$ cat src/rtl/imem_loader_if.sv
// Loader bus: inbound byte stream (valid/ready) plus instruction-RAM write port.
// slave is the loader side; master is the stream source / RAM observer side.
interface imem_loader_if #(
    parameter int unsigned ADDR_W = 8,
    parameter int unsigned INST_W = 9
);
    logic [7:0]        in_data;
    logic              in_valid;
    logic              in_ready;
    logic              imem_we;
    logic [ADDR_W-1:0] imem_addr;
    logic [INST_W-1:0] imem_wdata;

    modport master (
        output in_data,
        output in_valid,
        input  in_ready,
        input  imem_we,
        input  imem_addr,
        input  imem_wdata
    );

    modport slave (
        input  in_data,
        input  in_valid,
        output in_ready,
        output imem_we,
        output imem_addr,
        output imem_wdata
    );
endinterface

$ cat src/rtl/imem_loader.sv
// Program-load front end: parses HEADER, LEN, {LO, HI} x LEN from a byte stream,
// writes each assembled word into the instruction RAM and holds the core in
// reset until a complete frame has landed.
// Optional trailing checksum byte: define IMEM_LOADER_CHECKSUM_EN.
module imem_loader #(
    parameter int unsigned       ADDR_W    = 8,
    parameter int unsigned       INST_W    = 9,
    parameter logic [7:0]        HEADER    = 8'hA5,
    parameter logic [ADDR_W-1:0] BASE_ADDR = '0
) (
    input  logic           clk,
    input  logic           rst,
    imem_loader_if.slave   bus,
    output logic           cpu_rst_hold,
    output logic           load_done,
    output logic           load_err
);
    // Number of HI-byte bits that land in the instruction word.
    localparam int unsigned HiW = INST_W - 8;

    typedef enum logic [2:0] {
        StIdle,
        StLen,
        StLo,
        StHi,
        StCsum,
        StDone,
        StErr
    } state_t;

    state_t     state;
    logic [7:0] len;
    logic [7:0] cnt;
    logic [7:0] lo;
`ifdef IMEM_LOADER_CHECKSUM_EN
    logic [7:0] csum;
`endif

    logic fire;
    logic hi_bad;
    logic last_word;

    // Handshake, illegal HI bits, and final-word detection.
    always_comb begin
        fire      = bus.in_valid & bus.in_ready;
        hi_bad    = (bus.in_data >> HiW) != 8'd0;
        last_word = (cnt + 8'd1) == len;
    end

    // Frame-parsing FSM with all outputs registered.
    always_ff @(posedge clk) begin
        if (rst) begin
            state          <= StIdle;
            len            <= 8'd0;
            cnt            <= 8'd0;
            lo             <= 8'd0;
`ifdef IMEM_LOADER_CHECKSUM_EN
            csum           <= 8'd0;
`endif
            bus.in_ready   <= 1'b1;
            bus.imem_we    <= 1'b0;
            bus.imem_addr  <= BASE_ADDR;
            bus.imem_wdata <= '0;
            cpu_rst_hold   <= 1'b1;
            load_done      <= 1'b0;
            load_err       <= 1'b0;
        end else begin
            bus.imem_we <= 1'b0;
            unique case (state)
                StIdle: begin
                    if (fire && bus.in_data == HEADER) begin
                        state <= StLen;
                    end
                end
                StLen: begin
                    if (fire) begin
                        if (bus.in_data == 8'd0) begin
                            state    <= StErr;
                            load_err <= 1'b1;
                        end else begin
                            len   <= bus.in_data;
                            cnt   <= 8'd0;
                            state <= StLo;
`ifdef IMEM_LOADER_CHECKSUM_EN
                            csum  <= bus.in_data;
`endif
                        end
                    end
                end
                StLo: begin
                    if (fire) begin
                        lo    <= bus.in_data;
                        state <= StHi;
`ifdef IMEM_LOADER_CHECKSUM_EN
                        csum  <= csum + bus.in_data;
`endif
                    end
                end
                StHi: begin
                    if (fire) begin
                        if (hi_bad) begin
                            state    <= StErr;
                            load_err <= 1'b1;
                        end else begin
                            bus.imem_we    <= 1'b1;
                            bus.imem_addr  <= BASE_ADDR + ADDR_W'(cnt);
                            bus.imem_wdata <= {bus.in_data[HiW-1:0], lo};
                            cnt            <= cnt + 8'd1;
`ifdef IMEM_LOADER_CHECKSUM_EN
                            csum           <= csum + bus.in_data;
                            state          <= last_word ? StCsum : StLo;
`else
                            state          <= last_word ? StDone : StLo;
`endif
                        end
                    end
                end
                StCsum: begin
`ifdef IMEM_LOADER_CHECKSUM_EN
                    if (fire) begin
                        if (bus.in_data == csum) begin
                            state <= StDone;
                        end else begin
                            state    <= StErr;
                            load_err <= 1'b1;
                        end
                    end
`else
                    state <= StIdle;
`endif
                end
                StDone: begin
                    // Terminal until rst: stop accepting and release the core.
                    bus.in_ready <= 1'b0;
                    load_done    <= 1'b1;
                    cpu_rst_hold <= 1'b0;
                end
                StErr: begin
                    cpu_rst_hold <= 1'b1;
                    bus.in_ready <= 1'b1;
                    if (fire && bus.in_data == HEADER) begin
                        load_err <= 1'b0;
                        state    <= StLen;
                    end
                end
                default: state <= StIdle;
            endcase
        end
    end
endmodule

$ cat src/flat_wrapper.sv
// flat-port wrapper written by rule: the top's interface ports become plain ports
module imem_loader_flat 
#(
    parameter int unsigned       ADDR_W    = 8,
    parameter int unsigned       INST_W    = 9,
    parameter logic [7:0]        HEADER    = 8'hA5,
    parameter logic [ADDR_W-1:0] BASE_ADDR = '0
)
  (clk, rst, cpu_rst_hold, load_done, load_err, bus_in_data, bus_in_valid, bus_in_ready, bus_imem_we, bus_imem_addr, bus_imem_wdata);
  imem_loader_if #(.ADDR_W(ADDR_W), .INST_W(INST_W)) bus_i ();
  input  logic clk;
  input  logic rst;
  output logic cpu_rst_hold;
  output logic load_done;
  output logic load_err;
  input wire logic [$bits(bus_i.in_data)-1:0] bus_in_data;
  input wire logic [$bits(bus_i.in_valid)-1:0] bus_in_valid;
  output wire logic [$bits(bus_i.in_ready)-1:0] bus_in_ready;
  output wire logic [$bits(bus_i.imem_we)-1:0] bus_imem_we;
  output wire logic [$bits(bus_i.imem_addr)-1:0] bus_imem_addr;
  output wire logic [$bits(bus_i.imem_wdata)-1:0] bus_imem_wdata;
  assign bus_i.in_data = bus_in_data;
  assign bus_i.in_valid = bus_in_valid;
  assign bus_in_ready = bus_i.in_ready;
  assign bus_imem_we = bus_i.imem_we;
  assign bus_imem_addr = bus_i.imem_addr;
  assign bus_imem_wdata = bus_i.imem_wdata;
  imem_loader #(.ADDR_W(ADDR_W), .INST_W(INST_W), .HEADER(HEADER), .BASE_ADDR(BASE_ADDR)) u_core (.clk(clk), .rst(rst), .bus(bus_i), .cpu_rst_hold(cpu_rst_hold), .load_done(load_done), .load_err(load_err));
endmodule
$ cat config.mk
export PLATFORM = asap7
export DESIGN_NAME = imem_loader_flat
export DESIGN_NICKNAME = d
export VERILOG_FILES = /design/src/rtl/imem_loader_if.sv /design/src/rtl/imem_loader.sv /design/src/flat_wrapper.sv
export SDC_FILE = /design/constraint.sdc
export NUM_CORES = 1
export LEC_CHECK = 0
export BUFFER_PORTS_ARGS = -buffer_cell BUFx4_ASAP7_75t_R
export CORE_MARGIN = 0.5
export CORE_UTILIZATION = 30
export CORNER = WC
export DETAILED_ROUTE_END_ITERATION = 10
export PLACE_DENSITY_LB_ADDON = 0.2
export SLEW_MARGIN = 10
export SYNTH_ARGS = -nofsm -noshare
export SYNTH_HDL_FRONTEND = slang
export SYNTH_SLANG_ARGS = --single-unit
export TNS_END_PERCENT = 1
$ cat constraint.sdc
# times in ps, capacitances in fF
create_clock -name clk -period 1300 [get_ports clk]
set_clock_uncertainty 20 [all_clocks]
set_input_delay 195 -clock clk [delete_from_list [all_inputs] [get_ports clk]]
set_output_delay 195 -clock clk [all_outputs]
set_load 0.5 [all_outputs]
==> results.sh, run 1 <==
export IMPL_run_status="completed"
export IMPL_dieWidth_um=12.4
export IMPL_finish_cell_count_without_fillers=380
export IMPL_cts_hold_repair_buffers=0
export IMPL_antenna_cells=0
export IMPL_cts_sink_count=48
export IMPL_worstSetupEndpoint="u_core.bus.imem_addr[4]"
export IMPL_dr_total_vias=2454
export IMPL_final_min_period_over_clock_period_pct=43.6
export IMPL_timing_rr_start="u_core.state[1]"
export IMPL_main_combinational_cell_family_by_area_after_synthesis="simple AND/OR/NAND/NOR gates"
export IMPL_drt_antenna_violating_nets=0
export IMPL_initial_standard_cell_utilization_of_the_core_pct=30.2
export IMPL_placeable_core_region_um2=129
export IMPL_root_buffer="BUFx4"
export IMPL_drc_errors=0
export IMPL_ys_ff_latch=48
export IMPL_pwr_density_cell_mw_per_mm2=1810
export IMPL_critical_path_n_buffers_inverters=2
export IMPL_globalRouteTotalUtil_pct=5.76
export IMPL_dr_pass1_iters=2
export IMPL_grt_first_pass_wirelength_um=1100
export IMPL_layout_cell_area_non_filler_um2=40.8
export IMPL_reg2reg_setup_slack_ps=734
export IMPL_power_ir_vdd_worst_v=0.000430
export IMPL_crit_path_cell_trace="INVx2, AND3x2, AND4x1, BUFx2, OA211x2"
export IMPL_critical_path_reg2reg_endpoint="u_core.bus.imem_addr[4]"
export IMPL_synth_nets=323
export IMPL_worstSetupStartpoint="u_core.state[1]"
export IMPL_timing_critical_path_slowest_stage_cell="DFFHQNx1"
export IMPL_yosysWarningCount=1
export IMPL_timing_max_slew_rel_slack_pct=30.8
export IMPL_max_capacitance_violation_total=0
export IMPL_grt_overflow_total=0
export IMPL_gpl_final_weighted_congestion=0.528
export IMPL_cpPeakStageDelay_ps=150
export IMPL_h_tree_levels=2
export IMPL_crit_path_max_fanout=27
export IMPL_area_delta_synth_final_pct=4.84
export IMPL_post_synth_xor_area_fraction_pct=4.54
export IMPL_cp_required_ps=1344
export IMPL_initialDrtViolationCount=38
export IMPL_die_height_um=12.4
export IMPL_ctsLongestPathBuffers=2
export IMPL_synth_area_um2=38.9
export IMPL_cellLeakagePower_nw=561
export IMPL_timing_setup_critical_path_class="register to register"
export IMPL_count_of_endpoints_failing_hold_in_the_final_timing_report=0
export IMPL_critical_path_startpoint_type="register"
export IMPL_cts_repair_resize_count=0
export IMPL_syn_area_per_cell_um2=0.125
export IMPL_max_freq_mhz=1770
export IMPL_placement_cell_area_um2=40.0
export IMPL_hold_class="register to register"
export IMPL_worst_path_dominant_cell_family="buffers and inverters"
export IMPL_yosys_area_share_adder_pct=0
export IMPL_synthSimpleGateAreaFrac_pct=23.4
export IMPL_dp_hpwl_um=495
export IMPL_cts_inserted_buffers=5
export IMPL_drv_slew=0
export IMPL_setup_viol=0
export IMPL_fp_dieArea_um2=153
export IMPL_grt_start_max_net_pins=37
export IMPL_tightest_slew_ps=221
export IMPL_final_nets=306
export IMPL_placement_io_buffers=32
export IMPL_synth_compound_area_share_pct=20.0
export IMPL_place_detailed_instances=372
export IMPL_worst_endpoint_arrival_ps=611
export IMPL_worstSetupPathDepth=5
export IMPL_syn_instance_count=312
export IMPL_ios=33
export IMPL_first_global_vias=2335
export IMPL_vias_per_cell=6.46
export IMPL_setup_tns_final_ps=0
export IMPL_postCtsSetupRepairBufs=0
export IMPL_rows=42
export IMPL_clock_pin_slew_on_the_worst_setup_and_hold_paths_ps=43
export IMPL_setup_worst_path_end_class="register"
export IMPL_finalCriticalPeriod_ps=566
export IMPL_yosysSeqAreaShare_pct=36.0
export IMPL_tritoncts="done"
export IMPL_setup_repair_after_global_routing_missed_its_margin="no"
export IMPL_layout_drive_gt1_share_pct=35.1
export IMPL_route_final_wire_length_um=688
export IMPL_synth_lib_cells_used_distinct=29
export IMPL_drt_wirelength_per_cell_um=1.81
export IMPL_worst_r2r_path_depth=5
export IMPL_clock_latency_late_sink_ps=85
state kept, by name (all words and copies together), names as in the netlist:
register and cells:
u_core.cnt 8, u_core.load_done 1, u_core.bus.imem_wdata 9, u_core.bus.imem_we 1
u_core.state 3, u_core.len 8, u_core.bus.in_ready 1, u_core.bus.imem_addr 8
u_core.lo 8, u_core.load_err 1
cells in the mapped netlist (all sizes together):
cell / number / area share [%]
OR4: 7 / 1.8
XOR2: 4 / 1.6
OR2: 2 / 0.45
NAND2: 43 / 9.7
OAI21: 4 / 1.2
NAND3: 4 / 2.0
OR5: 2 / 0.60
OR3: 14 / 3.1
BUF: 58 / 12
XNOR2: 7 / 2.9
AND2: 3 / 0.67
AOI211: 4 / 1.8
OA211: 35 / 10
INV: 33 / 3.8
AND5: 2 / 0.60
AOI21: 7 / 2.1
NOR2: 6 / 1.3
OA21: 6 / 1.6
AND4: 9 / 2.4
OA31: 1 / 0.56
AO21: 10 / 2.2
AND3: 3 / 0.71
DFFHQN: 48 / 36
cell usage in the layout, fill, tap and decap left out, drive strengths merged:
| cell | netlist | layout |
|---|---|---|
| AND4 | 9 | 9 |
| AND5 | 2 | 2 |
| NOR2 | 6 | 6 |
| OR4 | 7 | 7 |
| AND3 | 3 | 3 |
| INV | 33 | 35 |
| AOI21 | 7 | 7 |
| NAND3 | 4 | 4 |
| OR2 | 2 | 2 |
| XNOR2 | 7 | 7 |
| OR3 | 14 | 14 |
| AND2 | 3 | 3 |
| AOI211 | 4 | 4 |
| OA31 | 1 | 1 |
| OA211 | 35 | 35 |
| XOR2 | 4 | 4 |
| BUF | 58 | 40 |
| OR5 | 2 | 2 |
| OA21 | 6 | 6 |
| NAND2 | 43 | 43 |
| OAI21 | 4 | 4 |
| DFFHQN | 48 | 48 |
| AO21 | 10 | 10 |
power by group:
part	switching (mW)	leakage [nW]	total, mW	internal, mW
logic	0.00718	426	0.0149	0.00733
clock network	0.0115	13.0	0.0187	0.00722
registers	0.00252	122	0.0400	0.0374
logic make-up (layout without fill, tap and decap cells):
kind of cell | Yosys count | count (layout)
compound gates | 67 | 67
flops | 48 | 48
xor+xnor | 11 | 11
simple gates | 95 | 95
buf+inv | 91 | 75
per-stage QoR:
step / hold slack, ps / total power [mW] / worst slack (ps) / util [%]
detailed placement: 85.3 / 0.0565 / 683 / 31.1
global placement: 84.3 / 0.0565 / 689 / 31.1
CTS: 85.8 / 0.0745 / 735 / 31.7
finish: 83.2 / 0.0737 / 734 / 31.7
global route: 92.2 / 0.0763 / 715 / 31.7
floorplan: 80.0 / 0.0564 / 745 / -
worst min-delay path, stage by stage, from the launching register on:
cell      delay, ps
DFFHQNx1         77
INVx1            17
OA21x2           36
per-layer routing:
layer | wire, um | part of all wire [%] | GRT usage (%)
M2 | 307 | 45 | 13.6
M3 | 327 | 48 | 11.2
M4 | 35 | 5.1 | 1.69
M5 | 17 | 2.5 | 1.55
M6 | 0 | 0 | 0
M7 | 0 | 0 | 0
layout make-up:
| class | count | area [um^2] |
|---|---|---|
| Fill cell | 597 | 87.8 |
| Multi-Input combinational cell | 173 | 18.6 |
| Sequential cell | 48 | 14.0 |
| Timing Repair Buffer | 34 | 3.41 |
| Tap cell | 84 | 2.45 |
| Inverter | 33 | 1.47 |
| Clock buffer | 6 | 0.627 |
| Clock inverter | 2 | 0.175 |
worst min-delay path by stage:
stage	startpoint	end	slack (ps)	depth (start not counted)
finish	u_core.load_done	u_core.load_done	83	2
global route	u_core.load_done	u_core.load_done	92	2
CTS	u_core.load_done	u_core.load_done	86	2
detailed placement	u_core.load_done	u_core.load_done	85	2
global placement	u_core.load_done	u_core.load_done	84	2
floorplan	u_core.load_done	u_core.load_done	80	2
No activity file was read; power rests on OpenSTA's default activity.
==> run 2, diff against run 1 <==
==> constraint.sdc (replaced) <==
# times in ps, capacitances in fF
create_clock -name clk -period 580 [get_ports clk]
set_clock_uncertainty 20 [all_clocks]
set_input_delay 87 -clock clk [delete_from_list [all_inputs] [get_ports clk]]
set_output_delay 87 -clock clk [all_outputs]
set_load 0.5 [all_outputs]
==> run 2 against run 1 <==
- global-route usage grew 0.10 points
- utilization up 0.48 points
- wire length is 0.15% higher
- critical endpoint is now u_core.state[2]
- final cell count grew 2.1%
- critical path type unchanged
- clock power rose by 130%
- setup slack got worse by 650 ps
- maximum frequency is 14% higher
- clock-buffer cell count increased by 1
- first-iteration DRC count increased by 120%
- combinational power up 130%
- flip-flop and latch count is the same
==> results.sh, run 2 (same netlist as run 1, synthesis figures left out) <==
export IMPL_run_status="completed"
export IMPL_cts_sink_count=48
export IMPL_layout_cell_area_non_filler_um2=41.4
export IMPL_ios=33
export IMPL_antenna_cells=0
export IMPL_grt_start_max_net_pins=28
export IMPL_power_ir_vdd_worst_v=0.000865
export IMPL_net_switching_power_mw=0.0474
export IMPL_cpPeakStageDelay_ps=108
export IMPL_pwr_density_cell_mw_per_mm2=4020
export IMPL_cp_required_ps=627
export IMPL_cts_inserted_buffers=5
export IMPL_final_nets=314
export IMPL_multi_input_comb_area_um2=18.6
export IMPL_postCtsSetupRepairBufs=0
export IMPL_setup_tns_final_ps=0
export IMPL_grt_first_pass_wirelength_um=1100
export IMPL_cellLeakagePower_nw=574
export IMPL_dieWidth_um=12.4
export IMPL_share_clk_of_total_power_pct=26.0
export IMPL_dr_total_vias=2438
export IMPL_mostFrequentLayoutCells="48 x DFFHQNx1, 43 x NAND2x1, 37 x BUFx4"
export IMPL_count_of_endpoints_failing_hold_in_the_final_timing_report=0
export IMPL_regMostFlops="u_core.bus.imem_wdata"
export IMPL_area_delta_synth_final_pct=6.41
export IMPL_layout_drive_gt1_share_pct=36.8
export IMPL_seq_power_share_pct=53.0
export IMPL_dp_hpwl_um=499
export IMPL_cts_repair_resize_count=0
export IMPL_power_share_switching_pct=28.5
export IMPL_fp_dieArea_um2=153
export IMPL_max_capacitance_violation_total=0
export IMPL_worst_endpoint_arrival_ps=543
export IMPL_grt_overflow_total=0
export IMPL_setup_repair_after_global_routing_missed_its_margin="no"
export IMPL_initial_standard_cell_utilization_of_the_core_pct=30.2
export IMPL_ff_latch_area_um2=14.0
export IMPL_power_internal_mw=0.118
export IMPL_crit_path_frequent_cell="AND5x1"
export IMPL_first_global_vias=2200
export IMPL_initialDrtViolationCount=84
export IMPL_route_final_wire_length_um=689
export IMPL_placement_cell_area_um2=40.6
export IMPL_tightest_slew_ps=213
export IMPL_crit_path_max_fanout=6
export IMPL_timing_critical_path_slowest_stage_cell="DFFHQNx1"
export IMPL_final_common_cell="DFFHQNx1"
export IMPL_largest_register_ffs=9
export IMPL_dr_pass1_iters=6
export IMPL_tritoncts="done"
export IMPL_globalRouteTotalUtil_pct=5.86
export IMPL_drt_antenna_violating_nets=0
export IMPL_finalCriticalPeriod_ps=497
export IMPL_h_tree_levels=2
export IMPL_rows=42
export IMPL_placeable_core_region_um2=129
export IMPL_final_min_period_over_clock_period_pct=85.6
export IMPL_drv_slew=0
export IMPL_timing_max_slew_rel_slack_pct=33.3
export IMPL_die_height_um=12.4
export IMPL_max_freq_mhz=2010
export IMPL_root_buffer="BUFx4"
export IMPL_placement_io_buffers=32
export IMPL_clock_latency_late_sink_ps=86
export IMPL_timing_setup_critical_path_class="register to register"
export IMPL_gpl_final_weighted_congestion=0.552
export IMPL_setup_viol=0
export IMPL_drt_wirelength_per_cell_um=1.78
export IMPL_cts_hold_repair_buffers=0
export IMPL_vias_per_cell=6.28
export IMPL_filler_cell_count=607
export IMPL_clock_pin_slew_on_the_worst_setup_and_hold_paths_ps=41
export IMPL_hold_class="input port to register"
export IMPL_ctsLongestPathBuffers=2
export IMPL_setup_worst_path_end_class="register"
export IMPL_critical_path_startpoint_type="register"
export IMPL_drc_errors=0
export IMPL_p_comb_share_pct=21.0
export IMPL_crit_path_cell_trace="BUFx2, OR3x1, XNOR2x2, AND5x1, AND5x1, OA31x2"
-- run 2: worst max-delay path: cells and delay by family, from the launching register on --
family | cells | cell delay [ps]
and+or+nand+nor | 3 | 199
DFF | 1 | 108
buffers and inverters | 1 | 58
xor gates and xnor gates | 1 | 48
AOI/OAI and AO/OA | 1 | 44
-- run 2: metal layers --
layer | share of wire [%] | up-vias | track usage [%] | wire (um)
M2 | 44 | 1322 | 13.9 | 302
M1 | - | 997 | - | -
M3 | 47 | 91 | 11.0 | 327
M4 | 5.8 | 28 | 1.82 | 40
M6 | 0 | 0 | 0 | 0
M5 | 2.8 | 0 | 2.05 | 19
M7 | 0 | - | 0 | 0
-- run 2: through the flow --
stage                     hold slack (ps)  util (%)  setup WS (ps)  total power, mW  std cells
after floorplan                      80.0         -            115            0.126        312
after global placement               82.9      31.5           82.9            0.127        380
after detailed placement             83.7      31.5           79.8            0.127        380
after CTS                            14.2      32.2           84.0            0.168        388
after global routing                 13.1      32.2           70.7            0.173        388
final                                15.0      32.2           83.5            0.166        388
-- run 2: path summary, 6_finish.rpt --
kind                     from                to  slack [ps]  cells after the start
max             u_core.cnt[0]   u_core.state[2]          83                      6
min                       rst     u_core.cnt[6]          15                      2
max reg2reg     u_core.cnt[0]   u_core.state[2]          83                      6
min reg2reg  u_core.load_done  u_core.load_done          82                      2
-- run 2: power by group through the flow --
stage	clock network (mW)	registers, mW	logic (mW)
after floorplan	0	0.0897	0.0359
after global placement	0	0.0917	0.0350
after detailed placement	0	0.0916	0.0350
after CTS	0.0449	0.0882	0.0351
after global routing	0.0473	0.0886	0.0370
final	0.0432	0.0882	0.0350
-- run 2: layout make-up --
class	instances	share of cell area [%]
tap	84	5.92
multi-input combinational	173	45.0
sequential	48	33.8
clock buffer	7	1.80
timing repair buffer	42	9.69
clock inverter	1	0.176
inverter	33	3.56
==> run 3, diff against run 2 <==
--- a/config.mk
+++ b/config.mk
@@ -6,7 +6,9 @@
 export NUM_CORES = 1
 export LEC_CHECK = 0
 export BUFFER_PORTS_ARGS = -buffer_cell BUFx4_ASAP7_75t_R
-export CORE_MARGIN = 0.5
+export CELL_PAD_IN_SITES_DETAIL_PLACEMENT = 0
+export CELL_PAD_IN_SITES_GLOBAL_PLACEMENT = 2
+export CORE_MARGIN = 3
 export CORE_UTILIZATION = 30
 export CORNER = WC
 export DETAILED_ROUTE_END_ITERATION = 10
==> constraint.sdc (replaced) <==
# times in ps, capacitances in fF
create_clock -name clk -period 430 [get_ports clk]
set_clock_uncertainty 20 [all_clocks]
set_input_delay 64.5 -clock clk [delete_from_list [all_inputs] [get_ports clk]]
set_output_delay 64.5 -clock clk [all_outputs]
set_load 0.5 [all_outputs]
==> run 3 against run 2 <==
- the run now ends with negative setup slack unresolved
- critical path depth did not move
- largest power group unchanged
- final area rose by 11%
- utilization rose by 4.4 points
- die area rose by 97%
- clock power rose by 120%
- critical endpoint unchanged
- flip-flop and latch count did not move
- global-route usage fell by 2.5 points
- clock-buffer cell count rose by 1
- largest cell class unchanged
==> results.sh, run 3 (same netlist as run 1, synthesis figures left out) <==
export IMPL_placement_io_buffers=32
export IMPL_final_nets=357
export IMPL_grt_util_m3_pct=6.20
export IMPL_area_delta_synth_final_pct=18.2
export IMPL_clock_pin_slew_on_the_worst_setup_and_hold_paths_ps=45
export IMPL_ff_latch_area_um2=14.0
export IMPL_tritoncts="done"
export IMPL_dr_pass1_iters=4
export IMPL_cellLeakagePower_nw=679
export IMPL_max_freq_mhz=2230
export IMPL_fp_dieArea_um2=302
export IMPL_max_capacitance_violation_total=0
export IMPL_timing_max_slew_rel_slack_pct=55.6
export IMPL_tightest_slew_ps=142
export IMPL_crit_path_max_fanout=5
export IMPL_dp_hpwl_um=632
export IMPL_hold_class="input port to register"
export IMPL_mostFrequentLayoutCells="48 x DFFHQNx1, 43 x NAND2x1, 40 x BUFx2"
export IMPL_setup_worst_path_end_class="register"
export IMPL_finish_cell_count_without_fillers=429
export IMPL_placement_cell_area_um2=43.3
export IMPL_dieWidth_um=17.4
export IMPL_cts_inserted_buffers=5
export IMPL_rows=41
export IMPL_dr_total_vias=2569
export IMPL_power_ir_vdd_worst_v=0.00189
export IMPL_h_tree_levels=2
export IMPL_final_common_cell="DFFHQNx1"
export IMPL_place_detailed_instances=412
export IMPL_grt_first_pass_wirelength_um=1270
export IMPL_placeable_core_region_um2=126
export IMPL_timing_setup_critical_path_class="register to register"
export IMPL_cts_sink_count=48
export IMPL_layout_drive_gt1_share_pct=45.8
export IMPL_grt_start_max_net_pins=33
export IMPL_worstSetupEndpoint="u_core.state[2]"
export IMPL_setup_viol=3
export IMPL_layout_core_utilization_pct=36.6
export IMPL_m3WireLength_um=374
export IMPL_setup_tns_final_ps=-31.7
export IMPL_initialDrtViolationCount=57
export IMPL_route_final_wire_length_um=820
export IMPL_worst_r2r_path_depth=6
export IMPL_drc_errors=0
export IMPL_setup_ws_ps=-19.0
export IMPL_largest_register_ffs=9
export IMPL_pwr_density_cell_mw_per_mm2=5790
export IMPL_drv_slew=0
export IMPL_antenna_cells=0
export IMPL_ios=33
export IMPL_vias_per_cell=5.99
export IMPL_final_min_period_over_clock_period_pct=104
export IMPL_drt_antenna_violating_nets=0
export IMPL_clock_latency_late_sink_ps=87
export IMPL_die_height_um=17.4
export IMPL_m2_wire_length_um=346
export IMPL_reg2reg_setup_slack_ps=-19
export IMPL_most_heavily_used_metal_layer_in_global_routing="M2"
export IMPL_initial_standard_cell_utilization_of_the_core_pct=31.0
export IMPL_m4_usage_pct=1.97
export IMPL_violations="negative setup slack"
export IMPL_setup_repair_after_global_routing_missed_its_margin="yes"
export IMPL_timing_rr_start="u_core.cnt[1]"
export IMPL_ctsLongestPathBuffers=2
export IMPL_cp_required_ps=483
export IMPL_worstSetupStartpoint="u_core.cnt[1]"
export IMPL_globalRouteTotalUtil_pct=3.38
export IMPL_root_buffer="BUFx4"
export IMPL_filler_cell_count=621
export IMPL_regMostFlops="u_core.bus.imem_wdata"
export IMPL_multi_input_comb_area_um2=19.0
export IMPL_critical_path_reg2reg_endpoint="u_core.state[2]"
export IMPL_grt_overflow_total=0
export IMPL_count_of_endpoints_failing_hold_in_the_final_timing_report=0
export IMPL_drt_wirelength_per_cell_um=1.91
export IMPL_critical_path_startpoint_type="register"
export IMPL_gpl_final_weighted_congestion=0.538
export IMPL_wl_m4_um=65
export IMPL_globalRoutem2Util_pct=7.23
export IMPL_run_status="finished, violations left"
export IMPL_worst_endpoint_arrival_ps=502
export IMPL_layout_cell_area_non_filler_um2=46.0
export IMPL_first_global_vias=2406
export IMPL_finalCriticalPeriod_ps=449
## run 3: changes by cell type in the layout (fill, tap and decap cells not counted), sizes merged
cell,change
INV,-1
BUF,+44
## run 3: how the worst min path moves through the flow
stage	from	depth (start not counted)	end	slack, ps
floorplan	u_core.load_done	2	u_core.load_done	80
global placement	u_core.load_done	2	u_core.load_done	81
detailed placement	u_core.load_done	2	u_core.load_done	82
CTS	rst	3	u_core.cnt[6]	13
global route	rst	3	u_core.cnt[6]	9
finish	rst	3	u_core.cnt[5]	14
## run 3: report_power, final
| part | leakage, nW | switching, mW | internal, mW |
|---|---|---|---|
| Combinational | 527 | 0.0272 | 0.0281 |
| Clock | 29.9 | 0.0367 | 0.0562 |
| Sequential | 122 | 0.00430 | 0.113 |
| Total | 679 | 0.0683 | 0.197 |
## run 3: final cells by class
class	count	area share, %
Inverter	33	3.20
Multi-Input combinational cell	173	41.4
Sequential cell	48	30.5
Timing Repair Buffer	85	16.5
Tap cell	82	5.20
Clock buffer	8	3.27
## run 3: what timing repair did
| action | CTS | global route |
|---|---|---|
| setup endpoints to repair | 3 | 8 |
| pin swaps | 4 | 12 |
| setup buffers | 3 | 5 |
| hold buffers | 1 | 0 |
| gates resized for setup | 1 | 10 |
| hold endpoints to repair | 5 | 0 |
| cloned | 0 | 0 |
## run 3: through the flow
stage               hold slack [ps]  power, mW  setup slack [ps]
floorplan                      80.0      0.169             -26.2
global placement               81.2      0.178             -32.3
detailed placement             82.0      0.178             -34.3
CTS                            12.6      0.268             -30.1
global route                   9.28      0.275             -28.1
finish                         14.2      0.266             -19.0
## run 3: critical path, cell delays in order (launching register included)
cell	delay [ps]
DFFHQNx1	105
BUFx2	41
XNOR2x2	52
XNOR2x2	44
AND5x2	63
AND5x2	64
OA31x2	43
## run 3: routing by layer
metal	up-vias	part of all wire, %
M7	-	0
M6	0	0
M5	0	4.0
M4	27	7.9
M3	84	46
M2	1375	42
M1	1083	-
